--- src/rtl/sync_fifo_pkg.sv ---
// Shared defaults and pointer-width helper for the synchronous FIFO.
// Latency: n/a (constants only). Backpressure: n/a.
package sync_fifo_pkg;

   localparam int DEFAULT_WIDTH = 8;
   localparam int DEFAULT_DEPTH = 8;

   // Pointer width for a power-of-two depth; never below one bit.
   function automatic int ptr_w(input int depth);
      return (depth > 1) ? $clog2(depth) : 1;
   endfunction

endpackage

--- src/rtl/sync_fifo_mem.sv ---
// DEPTH x WIDTH storage: synchronous write, registered read port.
// Latency: rdata valid one cycle after re. Backpressure: none, the caller gates we/re.
module sync_fifo_mem
   import sync_fifo_pkg::*;
#(
   parameter int WIDTH = DEFAULT_WIDTH,
   parameter int DEPTH = DEFAULT_DEPTH
) (
   input  logic                    clk,
   input  logic                    rst,
   input  logic                    we,
   input  logic [ptr_w(DEPTH)-1:0] waddr,
   input  logic [WIDTH-1:0]        wdata,
   input  logic                    re,
   input  logic [ptr_w(DEPTH)-1:0] raddr,
   output logic [WIDTH-1:0]        rdata
);

   logic [WIDTH-1:0] mem [DEPTH];

   // Array is deliberately left out of reset so it can map onto plain RAM.
   always_ff @(posedge clk) begin
      if (we) mem[waddr] <= wdata;
   end

   always_ff @(posedge clk or posedge rst) begin
      if (rst)     rdata <= '0;
      else if (re) rdata <= mem[raddr];
   end

endmodule

--- src/rtl/sync_fifo.sv ---
// Single-clock FIFO with registered dout; optional sticky overflow/underflow under SYNC_FIFO_ERR_FLAGS_EN.
// Latency: dout valid one cycle after an accepted rd_en. Backpressure: writes dropped while full, reads ignored while empty.
module sync_fifo
   import sync_fifo_pkg::*;
#(
   parameter int WIDTH = DEFAULT_WIDTH,
   parameter int DEPTH = DEFAULT_DEPTH
) (
   input  logic             clk,
   input  logic             rst,
   input  logic             wr_en,
   input  logic             rd_en,
   input  logic [WIDTH-1:0] din,
   output logic [WIDTH-1:0] dout,
   output logic             full,
   output logic             empty
`ifdef SYNC_FIFO_ERR_FLAGS_EN
   ,
   output logic             overflow,
   output logic             underflow
`endif
);

   localparam int             PW       = ptr_w(DEPTH);
   localparam logic [PW:0]    CNT_FULL = (PW+1)'(DEPTH);

   logic [PW-1:0] wr_ptr;
   logic [PW-1:0] rd_ptr;
   logic [PW:0]   count;
   logic          wr_acc;
   logic          rd_acc;

   assign full   = (count == CNT_FULL);
   assign empty  = (count == '0);
   assign wr_acc = wr_en && !full;
   assign rd_acc = rd_en && !empty;

   always_ff @(posedge clk or posedge rst) begin
      if (rst) begin
         wr_ptr <= '0;
         rd_ptr <= '0;
         count  <= '0;
      end else begin
         if (wr_acc) wr_ptr <= wr_ptr + PW'(1);
         if (rd_acc) rd_ptr <= rd_ptr + PW'(1);
         case ({wr_acc, rd_acc})
            2'b10:   count <= count + (PW+1)'(1);
            2'b01:   count <= count - (PW+1)'(1);
            default: count <= count;
         endcase
      end
   end

   sync_fifo_mem #(
      .WIDTH (WIDTH),
      .DEPTH (DEPTH)
   ) u_mem (
      .clk   (clk),
      .rst   (rst),
      .we    (wr_acc),
      .waddr (wr_ptr),
      .wdata (din),
      .re    (rd_acc),
      .raddr (rd_ptr),
      .rdata (dout)
   );

`ifdef SYNC_FIFO_ERR_FLAGS_EN
   // Any attempt counts, including a write refused because a read took priority.
   always_ff @(posedge clk or posedge rst) begin
      if (rst) begin
         overflow  <= 1'b0;
         underflow <= 1'b0;
      end else begin
         if (wr_en && full)  overflow  <= 1'b1;
         if (rd_en && empty) underflow <= 1'b1;
      end
   end
`endif

endmodule

--- config.mk ---
export PLATFORM = ihp-sg13g2
export DESIGN_NAME = sync_fifo
export DESIGN_NICKNAME = d
export VERILOG_FILES = /design/src/rtl/sync_fifo_pkg.sv /design/src/rtl/sync_fifo_mem.sv /design/src/rtl/sync_fifo.sv
export SDC_FILE = /design/constraint.sdc
export NUM_CORES = 1
export LEC_CHECK = 0
export ABC_AREA = 1
export BUFFER_PORTS_ARGS = -buffer_cell sg13g2_buf_4
export CORE_MARGIN = 17
export CORE_UTILIZATION = 54
export CTS_CLUSTER_DIAMETER = 200
export CTS_CLUSTER_SIZE = 8
export DETAILED_ROUTE_END_ITERATION = 10
export GPL_TIMING_DRIVEN = 0
export HOLD_SLACK_MARGIN = 0.1
export PLACE_DENSITY_LB_ADDON = 0.2
export SETUP_SLACK_MARGIN = 0.5
export SLEW_MARGIN = 20
export SYNTH_ARGS = -nofsm -noshare
export SYNTH_HDL_FRONTEND = slang
export SYNTH_SLANG_ARGS = --single-unit
--- constraint.sdc ---
create_clock -name clk -period 1 [get_ports clk]
set_input_delay 0.15 -clock clk [delete_from_list [all_inputs] [get_ports clk]]
set_output_delay 0.15 -clock clk [all_outputs]
set_load 0.02 [all_outputs]
==> results of run 1 <==
## stage by stage
stage	cell area (sq um)	setup slack [ns]	total power [uW]
6_report	10820	-0.3552	16480
5_1_grt	10820	-0.4057	17070
4_1_cts	10270	-0.1528	14910
3_5_place_dp	8125	-0.6238	10980
3_3_place_gp	7972	-0.3223	10680
2_1_floorplan	7668	-0.1149	9760
## final cells by class
class	instances	area [sq um]	area share
inverters	46	281.2	0.02600
multi-input cells	274	2794	0.2583
flip-flops and latches	82	4039	0.3734
clock buffers	17	391.9	0.03623
clock inverters	14	76.20	0.007045
repair buffers	127	2292	0.2118
plain buffers	20	479.0	0.04428
tie cells	64	464.5	0.04294
## worst max path at each step
| stage | slack [ns] | endpoint | cells after the start | from |
|---|---|---|---|---|
| 2_1_floorplan | -0.11 | u_mem.mem[3][7] | 9 | count[1] |
| 3_3_place_gp | -0.32 | u_mem.mem[3][7] | 9 | count[1] |
| 3_5_place_dp | -0.62 | u_mem.mem[7][5] | 10 | count[1] |
| 4_1_cts | -0.15 | u_mem.mem[5][0] | 10 | count[1] |
| 5_1_grt | -0.41 | count[0] | 8 | count[1] |
| 6_report | -0.36 | count[0] | 8 | count[1] |
## routing by layer
| layer | vias up | share of wire |
|---|---|---|
| Metal4 | 8 | 0.14 |
| Metal5 | - | 0.0010 |
| Metal1 | 1839 | - |
| Metal2 | 1976 | 0.49 |
| Metal3 | 373 | 0.37 |
## timing repair
action	4_1_cts	5_1_grt
endpoints found under the hold margin	18	6
endpoints found under the setup margin	105	100
gates resized for setup	167	57
setup buffers	54	24
pin swaps	29	22
## power by group
| group | internal (uW) | switching (uW) |
|---|---|---|
| Sequential | 6680 | 708 |
| Clock | 1250 | 1000 |
| Combinational | 3370 | 3480 |
| Total | 11300 | 5190 |
## state kept, by name (all words and copies together), names as in the netlist
signal	cells
u_mem.rdata	8
rd_ptr	3
count	4
u_mem.mem	64
wr_ptr	3
## cell usage in the layout, fill, tap and decap left out
cell type / instances
a21oi_1: 24
a21oi_2: 36
a22oi_1: 4
buf_1: 37
buf_16: 19
buf_2: 20
buf_4: 20
buf_8: 62
dfrbpq_1: 70
dfrbpq_2: 12
dlygate4sd3_1: 6
inv_1: 53
inv_2: 4
inv_4: 2
inv_8: 1
nand2_1: 36
nand2_2: 31
nand2b_1: 1
nand2b_2: 1
nand3_1: 27
nor2_1: 12
nor2_2: 25
nor2b_1: 1
nor2b_2: 1
nor3_2: 6
o21ai_1: 62
tiehi: 64
xnor2_1: 7
## critical path, stage by stage, from the launching register on
cell      delay [ns]
dfrbpq_2        0.20
nor2_2          0.07
nand3_1         0.14
nand2_2         0.09
buf_2           0.10
buf_8           0.08
xnor2_1         0.20
buf_1           0.13
xnor2_1         0.17
## logic make-up (layout without fill, tap and decap cells)
kind of cell           Yosys count  count (layout)
buffers and inverters           66             224
XOR/XNOR                         7               7
other                            1              64
AO/OA/AOI/OAI                  126             126
flip-flops                      82              82
AND/OR/NAND/NOR                141             141
==> metrics, run 1 <==
Worst-Skew Late Latency about 0.34 ns; Area Growth Syn to Fin 56.03%; Core Region between 10,000 and 15,000 sq um; Seq/Total Area, Yosys 0.5794; Avg WL per Cell 33.42 microns; CTS Buffer Depth 2; Hold Startpoint din[7]; Fin. Hold Viols 0; PwrDens 1524 nW/um^2; n_taps 0; Crit. End Element flop; Overflow after GRT 0; I/O pin cnt 22; Cell Count, Final, Fillers Out approximately 640; Num CTS Buffers 17; vias in the first global route about 3,800; cts hold-fix bufs 6; Layout Utilization 0.8748; post-synth top area share 0.5794; GR Util Metal2 0.2968; reg-to-reg slack, setup -0.36 ns; share of cells above drive strength 1 0.3727; Site Rows 29; post-synthesis compound-gate area fraction 0.1675; largest family of logic cells by synthesized area simple AND/OR/NAND/NOR gates; DIE HEIGHT 147.3 microns; Ys Warns 1; WL Metal3 a little under 8000 microns; Max Cap Viol 0; outcome finished, violations left; Synth cell types 22; Hold Path Sink u_mem.mem[1][7]; CTS tree built; Routed Metal4 length between 2000 and 3000 microns; Total GRT Usage 0.1118; Final ANT Viol Nets 0; Reg2Reg Depth 8; Setup Viol. Count Final slightly above 80; Fill cells a little under 300; Max VDD drop approximately 19 mV; Hold WC Path Type input port to flop; synthesized flop and latch total 82; placed insts around 530; DR iter-0 viols roughly 530; die width 147.3 microns; Slew @ Worst Pin 0.2618 ns; RSZ-0062 raised after global routing yes; drt via density ~6.5; Post-Syn Area 6933 sq um; Diodes inserted 0; XOR/XNOR Fraction of Synth Area 0.01466; maximum number of pins on one net before global-route repair 17; Worst R2R Start count[1]; WHS Path Cells 3; mux share of post-synthesis cell area 0; Syn Inst Count about 420; Post-synth top flop dfrbpq_1; critical path arrival ~1.5 ns; total negative slack -18.26 ns; Min Hold Slack between 0.02 and 0.03 ns; Metal3 GRT Util 0.1522; GR peak layer Metal2; Post-Route WL between 20,000 and 25,000 microns; WP data required approximately 1.2 ns; Final Slew Violations 0; min Tclk post-route 1.355 ns; Area contributors post-synth dfrbpq_1 (58%), o21ai_1 (8.1%), a21oi_1 (7.6%); Crit Path Category flop to flop; Worst Setup Slack, final -0.3552 ns; Vias ~4,200; DP Wirelength about 10,000 microns; syn avg cell area between 15 and 20 sq um; top cells by count, synth dfrbpq_1 (82), nand2_1 (62), o21ai_1 (62); Clock Sinks a little over 80; Lkg Pwr about 0.24 uW; initial antenna violation count 0; DRC viols 0; Simple-Gate Fraction of Synth Area 0.1680; R2R Path End count[0]; worst-path fanout max 5; Clock transition at path regs 0.04 ns; H-tree levels 4; clk root buf buf_4; Metal4 usage 0.01804; Initial Util 0.5607; failing checks fanout limit, setup timing; Final #Nets 644; max-fanout violation count 1; first-pass GRT wire length 26,600 microns; Die Area about 22,000 sq um; relative slew slack 0.8956; critical path launch point type flop; Port Buffers 21; Final period util 1.355; fmax ~0.74 GHz; area leader, netlist dfrbpq_1; top-count cell post-synth dfrbpq_1; Initial DRT Pass Iterations 5; skew final 0.01107 ns; DRT Metal2 WL around 11,000 microns; Placer Congestion about 0.44
Power figures use the tool's default switching activity.
==> run 2: changes to the inputs <==
- PLACE_DENSITY_LB_ADDON: 0.2 -> 0.1
==> run 2 against run 1 <==
Effect of this change: the flow still finishes with violations (fanout limit, setup timing); hold slack got worse by 0.024 ns; cell count decreased by 0.93%; highest routed layer unchanged; critical path depth stayed put; largest power group unchanged; clock skew down 0.0065 ns; critical endpoint is now u_mem.rdata[4]; register-to-register slack better by 0.13 ns; combinational power shrank 3.6%; clock-buffer cell count did not move; via count down 5.8%; total power shrank 2.3%; global-route usage shrank 0.083 points; maximum frequency grew 11%; core utilization is 1.1 points lower.
==> metrics, run 2 (synthesis gave the netlist of run 1 again) <==
Vias 3,951 (-5.8%); critical path launch point type flop; worst-path fanout max 8 (+3); relative slew slack 0.8975 (+0.001918); Setup Viol. Count Final 81 (-1.2%); Final ANT Viol Nets 0 (unchanged); critical path arrival 1.43 ns (-0.10 ns); Seq. cell area 4039 sq um (unchanged); Final period util 1.223 (-0.1320); Final #Nets 638 (-0.93%); Crit. End Element flop; WHS Path Cells 3 (unchanged); Largest register FFs 64 (unchanged); fmax 0.8175 GHz (+11%); Diodes inserted 0 (unchanged); initial antenna violation count 0 (unchanged); min Tclk post-route 1.223 ns (-0.1320 ns); Post-Route WL 19,130 microns (-11%); maximum number of pins on one net before global-route repair 17 (unchanged); R2R Path End u_mem.rdata[4]; sequential power share 0.454 (+0.006); Final Slew Violations 0 (unchanged); Clock transition at path regs 0.04 ns (about the same); Total GRT Usage 0.1110 (-0.0008314); Worst-Skew Late Latency 0.34 ns (about the same); outcome finished, violations left; n_taps 0 (unchanged); Site Rows 29 (unchanged); vias in the first global route 3,708 (-2.7%); Crit Path Category flop to flop; area of the multi-input gates 2787 sq um (-0.26%); Placer Congestion 0.4413 (+1.3%); max-fanout violation count 1 (unchanged); Sw Ratio 0.3017 (-0.01295); delay-heaviest family, CP buffers and inverters; most common cell after layout, fill and taps aside dfrbpq_1; share of cells above drive strength 1 0.3683 (-0.004332); skew final 0.004575 ns (-0.006499 ns); WP data required 1.21 ns (+0.03 ns); failing checks fanout limit, setup timing; Net Switching 4862 uW (-6.3%); Clock Power Share 0.136 (about the same); Die Area 21,700 sq um (unchanged); DP Area 8132 sq um (about the same); Biggest register u_mem.mem; Fin. Hold Viols 0 (unchanged); Pwr Total 16,110 uW (-2.3%); Worst Setup Slack, final -0.2232 ns (+0.1320 ns); Fill cells 338 (+13%); Reg2Reg Depth 8 (unchanged); Avg WL per Cell 29.99 microns (-10%); Worst R2R Start rd_ptr[0]; drt via density 6.193 (-5.0%); DP Wirelength 9971 microns (-1.5%); GR peak layer Metal2; worst path cell trace buf_2, buf_8, buf_2, buf_8, o21ai_1, nand3_1, nand3_1, o21ai_1; Overflow after GRT 0 (unchanged); Metal3 GRT Util 0.1555 (+0.003246); Metal4 usage 0.01083 (-0.007217); Worst Path Buf+Inv 4 (+1); cts hold-fix bufs 7 (+1); Logic pwr share 0.410 (-0.005); CTS Buffer Depth 2 (unchanged); Internal Dissipation 11,250 uW (-0.42%); RSZ-0062 raised after global routing yes; reg-to-reg slack, setup -0.22 ns (+0.13 ns); die width 147.3 microns (unchanged); Largest regs u_mem.mem (64), u_mem.rdata (8), count (4); PwrDens 1508 nW/um^2 (-1.1%); GR Util Metal2 0.2959 (-0.0008491); DR iter-0 viols 398 (-25%); Max VDD drop 22.16 mV (+16%); Max Cap Viol 0 (unchanged); DIE HEIGHT 147.3 microns (unchanged); Hold Startpoint din[7]; Initial Util 0.5607 (unchanged); Initial DRT Pass Iterations 5 (unchanged); Hold Path Sink u_mem.mem[1][7]; first-pass GRT wire length 26,370 microns (-0.89%); clk root buf buf_4; Lkg Pwr 0.2364 uW (-1.7%); CTS tree built; most frequent cells in the layout dfrbpq_1 (70), buf_8 (66), tiehi (64); Slew @ Worst Pin 0.2569 ns (-0.004810 ns); Num CTS Buffers 17 (unchanged); Core Region 12,370 sq um (unchanged); DRC viols 0 (unchanged); H-tree levels 4 (unchanged); Clock Sinks 82 (unchanged); Port Buffers 21 (unchanged); I/O pin cnt 22 (unchanged); design area 10,690 sq um (-1.2%); slowest stage cell, crit path dfrbpq_1; Hold WC Path Type input port to flop; Area Growth Syn to Fin 54.15%; CP max stage delay 0.18 ns (-0.02 ns)
-- run 2: how the worst max path moves through the flow --
| stage | startpoint | end | slack [ns] | cells past startpoint |
|---|---|---|---|---|
| after CTS | count[2] | u_mem.mem[7][6] | -0.10 | 10 |
| after detailed placement | count[1] | u_mem.mem[7][5] | -0.58 | 10 |
| after global placement | count[1] | u_mem.mem[3][7] | -0.32 | 9 |
| after global routing | count[1] | u_mem.mem[5][5] | -0.29 | 10 |
| final | rd_ptr[0] | u_mem.rdata[4] | -0.22 | 8 |
| after floorplan | count[1] | u_mem.mem[3][7] | -0.11 | 9 |
-- run 2: layout make-up --
| cell class | count | share of cell area |
|---|---|---|
| clock buffer | 17 | 0.03667 |
| clock inverter | 14 | 0.007131 |
| multi-input combinational | 274 | 0.2608 |
| buffer | 20 | 0.04228 |
| timing repair buffer | 121 | 0.2053 |
| tie | 64 | 0.04346 |
| inverter | 46 | 0.02649 |
| sequential | 82 | 0.3779 |
-- run 2: worst register-to-register path, stage by stage, from the launching register on --
cell      delay (ns)
dfrbpq_1        0.18
buf_2           0.10
buf_8           0.10
buf_2           0.11
buf_8           0.10
o21ai_1         0.16
nand3_1         0.13
nand3_1         0.11
o21ai_1         0.11
-- run 2: per-layer routing --
metal / vias up / wire length, microns
Metal5: - / 40
Metal3: 256 / 7081
Metal4: 8 / 1815
Metal1: 1823 / -
Metal2: 1864 / 10200
-- run 2: per-stage QoR --
| stage | std cells | setup TNS, ns | util | hold slack, ns | worst slack, ns |
|---|---|---|---|---|---|
| finish | 638 | -11.66 | 0.8643 | 0.001167 | -0.2232 |
| global route | 638 | -18.28 | 0.8643 | -0.03644 | -0.2876 |
| CTS | 619 | -4.608 | 0.8176 | -0.008409 | -0.1048 |
| detailed placement | 529 | -30.97 | 0.6577 | 0.2812 | -0.5816 |
| global placement | 507 | -15.14 | 0.6448 | 0.2776 | -0.3208 |
| floorplan | 486 | -3.535 | - | 0.2427 | -0.1149 |
-- run 2: power by group through the flow --
stage | Combinational [uW] | Sequential (uW) | Clock (uW)
6_report | 6600 | 7310 | 2200
5_1_grt | 7020 | 7420 | 2340
4_1_cts | 5420 | 7220 | 2170
3_5_place_dp | 3790 | 7200 | 0
3_3_place_gp | 3550 | 7160 | 0
2_1_floorplan | 2620 | 7140 | 0
-- run 2: what timing repair did --
| action | 4_1_cts | 5_1_grt |
|---|---|---|
| pin swaps | 28 | 26 |
| resized for setup | 157 | 61 |
| hold endpoints to repair | 19 | 5 |
| setup endpoints to repair | 100 | 92 |
| setup buffers | 52 | 19 |
==> run 3: changes to the inputs <==
- SYNTH_HIERARCHICAL: default -> 1
==> run 3 against run 2 <==
Effect of this change: the flow finishes with violations (hold timing, fanout limit, setup timing); die area rose by 5.9%; sequential power fell by 1%; global-route usage fell by 1.6 points; clock-buffer cell count rose by 1.
==> metrics, run 3 <==
Avg WL per Cell 23.36 microns (-22%); Max VDD drop 20.00 mV (-9.8%); die width 151.6 microns (+2.9%); Final ANT Viol Nets 0 (unchanged); max-fanout violation count 1 (unchanged); CP max stage delay 0.20 ns (+0.02 ns); Post-synth top flop dfrbpq_1; drt via density 5.442 (-12%); area leader, netlist dfrbpq_1; Top cell by count, worst path buf_1; DP Wirelength 10,590 microns (+6.2%); Clock Sinks 82 (unchanged); share of cells above drive strength 1 0.2785 (-0.08984); synthesized flop and latch total 82 (unchanged); Clock transition at path regs 0.04 ns (about the same); min Tclk post-route 1.206 ns (-0.01700 ns); Synth cell types 23 (+4.5%); WP data required 1.22 ns (about the same); Post-Syn Area 7468 sq um (+7.7%); fmax 0.8291 GHz (+1.4%); critical path launch point type flop; Fin. Hold Viols 2 (+2); most common cell after layout, fill and taps aside nand2_1; Post-Route WL 16,190 microns (-15%); maximum number of pins on one net before global-route repair 17 (unchanged); Initial Util 0.5623 (+0.001620); post-synth top area share 0.5379 (-0.04154); Area contributors post-synth dfrbpq_1 (54%), nand2_1 (12%), o21ai_1 (6.6%); worst path cell trace inv_4, nand3_1, nand2_2, inv_2, buf_1, buf_1, buf_1, buf_1, buf_2, nand2_2, o21ai_1, nand2_2, xnor2_1; Num CTS Buffers 17 (unchanged); Max Cap Viol 0 (unchanged); RSZ-0062 raised after global routing yes; initial antenna violation count 0 (unchanged); Initial DRT Pass Iterations 4 (-1); DRC viols 0 (unchanged); Fill cells 505 (+49%); Diodes inserted 0 (unchanged); failing checks hold timing, fanout limit, setup timing; Placer Congestion 0.4788 (+8.5%); Worst Setup Slack, final -0.2062 ns (+0.01700 ns); slowest stage cell, crit path dfrbpq_2; WHS Path Cells 3 (unchanged); Crit. End Element flop; H-tree levels 4 (unchanged); Reg2Reg Depth 13 (+5); Ys Warns 4 (+3); Seq/Total Area, Yosys 0.5379 (-0.04154); most frequent cells in the layout nand2_1 (93), inv_1 (72), dfrbpq_1 (69); Worst-Skew Late Latency 0.34 ns (about the same); I/O pin cnt 22 (unchanged); CTS tree built; Vias 3,771 (-4.6%); Port Buffers 21 (unchanged); worst-path fanout max 3 (-5); Syn Inst Count 489 (+16%); skew final 0.003936 ns (-0.0006386 ns); Largest regs u_mem/mem (64), u_mem/rdata (8), count (4); outcome finished, violations left; Core Region 13,280 sq um (+7.4%); PwrDens 1446 nW/um^2 (-4.1%); Final Slew Violations 0 (unchanged); Hold WC Path Type input port to flop; Crit Path Category flop to flop; CTS Buffer Depth 2 (unchanged); vias in the first global route 3,742 (+0.92%); Setup Viol. Count Final 81 (unchanged); syn avg cell area 15.27 sq um (-6.8%); clk root buf buf_4; Slew @ Worst Pin 0.2789 ns (+0.02199 ns); first-pass GRT wire length 24,750 microns (-6.1%); top-count cell post-synth nand2_1; Biggest register u_mem/mem; Total GRT Usage 0.09531 (-0.01568); Overflow after GRT 0 (unchanged); n_taps 0 (unchanged); Die Area 22,980 sq um (+5.9%); critical path arrival 1.42 ns (about the same); Area Growth Syn to Fin 41.69%; DIE HEIGHT 151.6 microns (+2.9%); relative slew slack 0.8888 (-0.008769); Pwr Total 15,300 uW (-5.0%); Lkg Pwr 0.2742 uW (+16%); Largest register FFs 64 (unchanged); Site Rows 30 (+3.4%); Final #Nets 692 (+8.5%); Final period util 1.206 (-0.01700); top cells by count, synth nand2_1 (121), dfrbpq_1 (82), inv_1 (63); DR iter-0 viols 256 (-36%); Min Hold Slack -0.0007645 ns (-0.001932 ns)
## run 3: cell types whose count changed after synthesis, moves of 12 or more
| cell | delta |
|---|---|
| nand2_1 | +59 |
| a21oi_1 | -37 |
| inv_1 | +19 |
| nand2b_1 | +13 |
| nor2_1 | -12 |
| nand3_1 | +18 |
## run 3: final timing paths
path	startpoint	endpoint	slack, ns
worst max-delay path	count[2]	count[3]	-0.21
worst min-delay path	din[0]	u_mem/mem[7][0]	-0.0008
worst max register to register	count[2]	count[3]	-0.21
worst min register to register	u_mem/mem[0][6]	u_mem/mem[0][6]	0.28
max in group asynchronous	rst	wr_ptr[2]	0.56
min in group asynchronous	rst	u_mem/rdata[2]	0.22
## run 3: metrics by stage
step           worst slack, ns    util  TNS, ns  instance area, sq um  cells
2_1_floorplan         -0.04330       -  -0.6674                  8099    552
3_3_place_gp           -0.2312  0.6328   -10.29                  8404    573
3_5_place_dp           -0.4804  0.6432   -23.19                  8542    592
4_1_cts                -0.1856  0.7706   -8.825                 10240    680
5_1_grt                -0.3266  0.7967   -17.09                 10580    693
6_report               -0.2062  0.7967   -10.78                 10580    693
## run 3: cell families after synthesis
group / Yosys count / synth area share
xor gates and xnor gates: 9 / 0.01749
DFF: 82 / 0.5379
buffers and inverters: 88 / 0.09500
and+or+nand+nor: 233 / 0.2561
other: 1 / 0.0009718
AOI/OAI and AO/OA: 76 / 0.09256
## run 3: cell type report
class,instances,area (sq um),area share
Buffer,22,439.1,0.04150
Clock buffer,18,399.2,0.03772
Clock inverter,14,76.20,0.007202
Inverter,66,399.2,0.03772
Multi-Input combinational cell,318,2932,0.2771
Sequential cell,82,4041,0.3819
Tie cell,64,464.5,0.04390
Timing Repair Buffer,109,1831,0.1730
## run 3: critical path, delay by kind of cell (launching register included)
family | cells | cell delay (ns)
buffers and inverters | 7 | 0.40
AND/OR/NAND/NOR | 4 | 0.28
flip-flops | 1 | 0.20
AO/OA/AOI/OAI | 1 | 0.12
XOR/XNOR | 1 | 0.09
## run 3: layer usage
| layer | share of wire | wire length [microns] | track usage |
|---|---|---|---|
| Metal3 | 0.38 | 6185 | 0.1318 |
| Metal2 | 0.56 | 9043 | 0.2650 |
| Metal4 | 0.057 | 919 | 0.001380 |
| Metal5 | 0.0026 | 42 | 0 |
## run 3: what timing repair did
item | 4_1_cts | 5_1_grt
setup buffers | 49 | 12
endpoints found under the setup margin | 92 | 92
pin swaps | 25 | 15
resized for setup | 117 | 33
hold buffers | 7 | 1
endpoints found under the hold margin | 17 | 9
## run 3: power breakdown
part           switching, uW  internal, uW  total [uW]
Combinational           2890          3030        5920
Clock                    914          1260        2170
Sequential               591          6620        7210
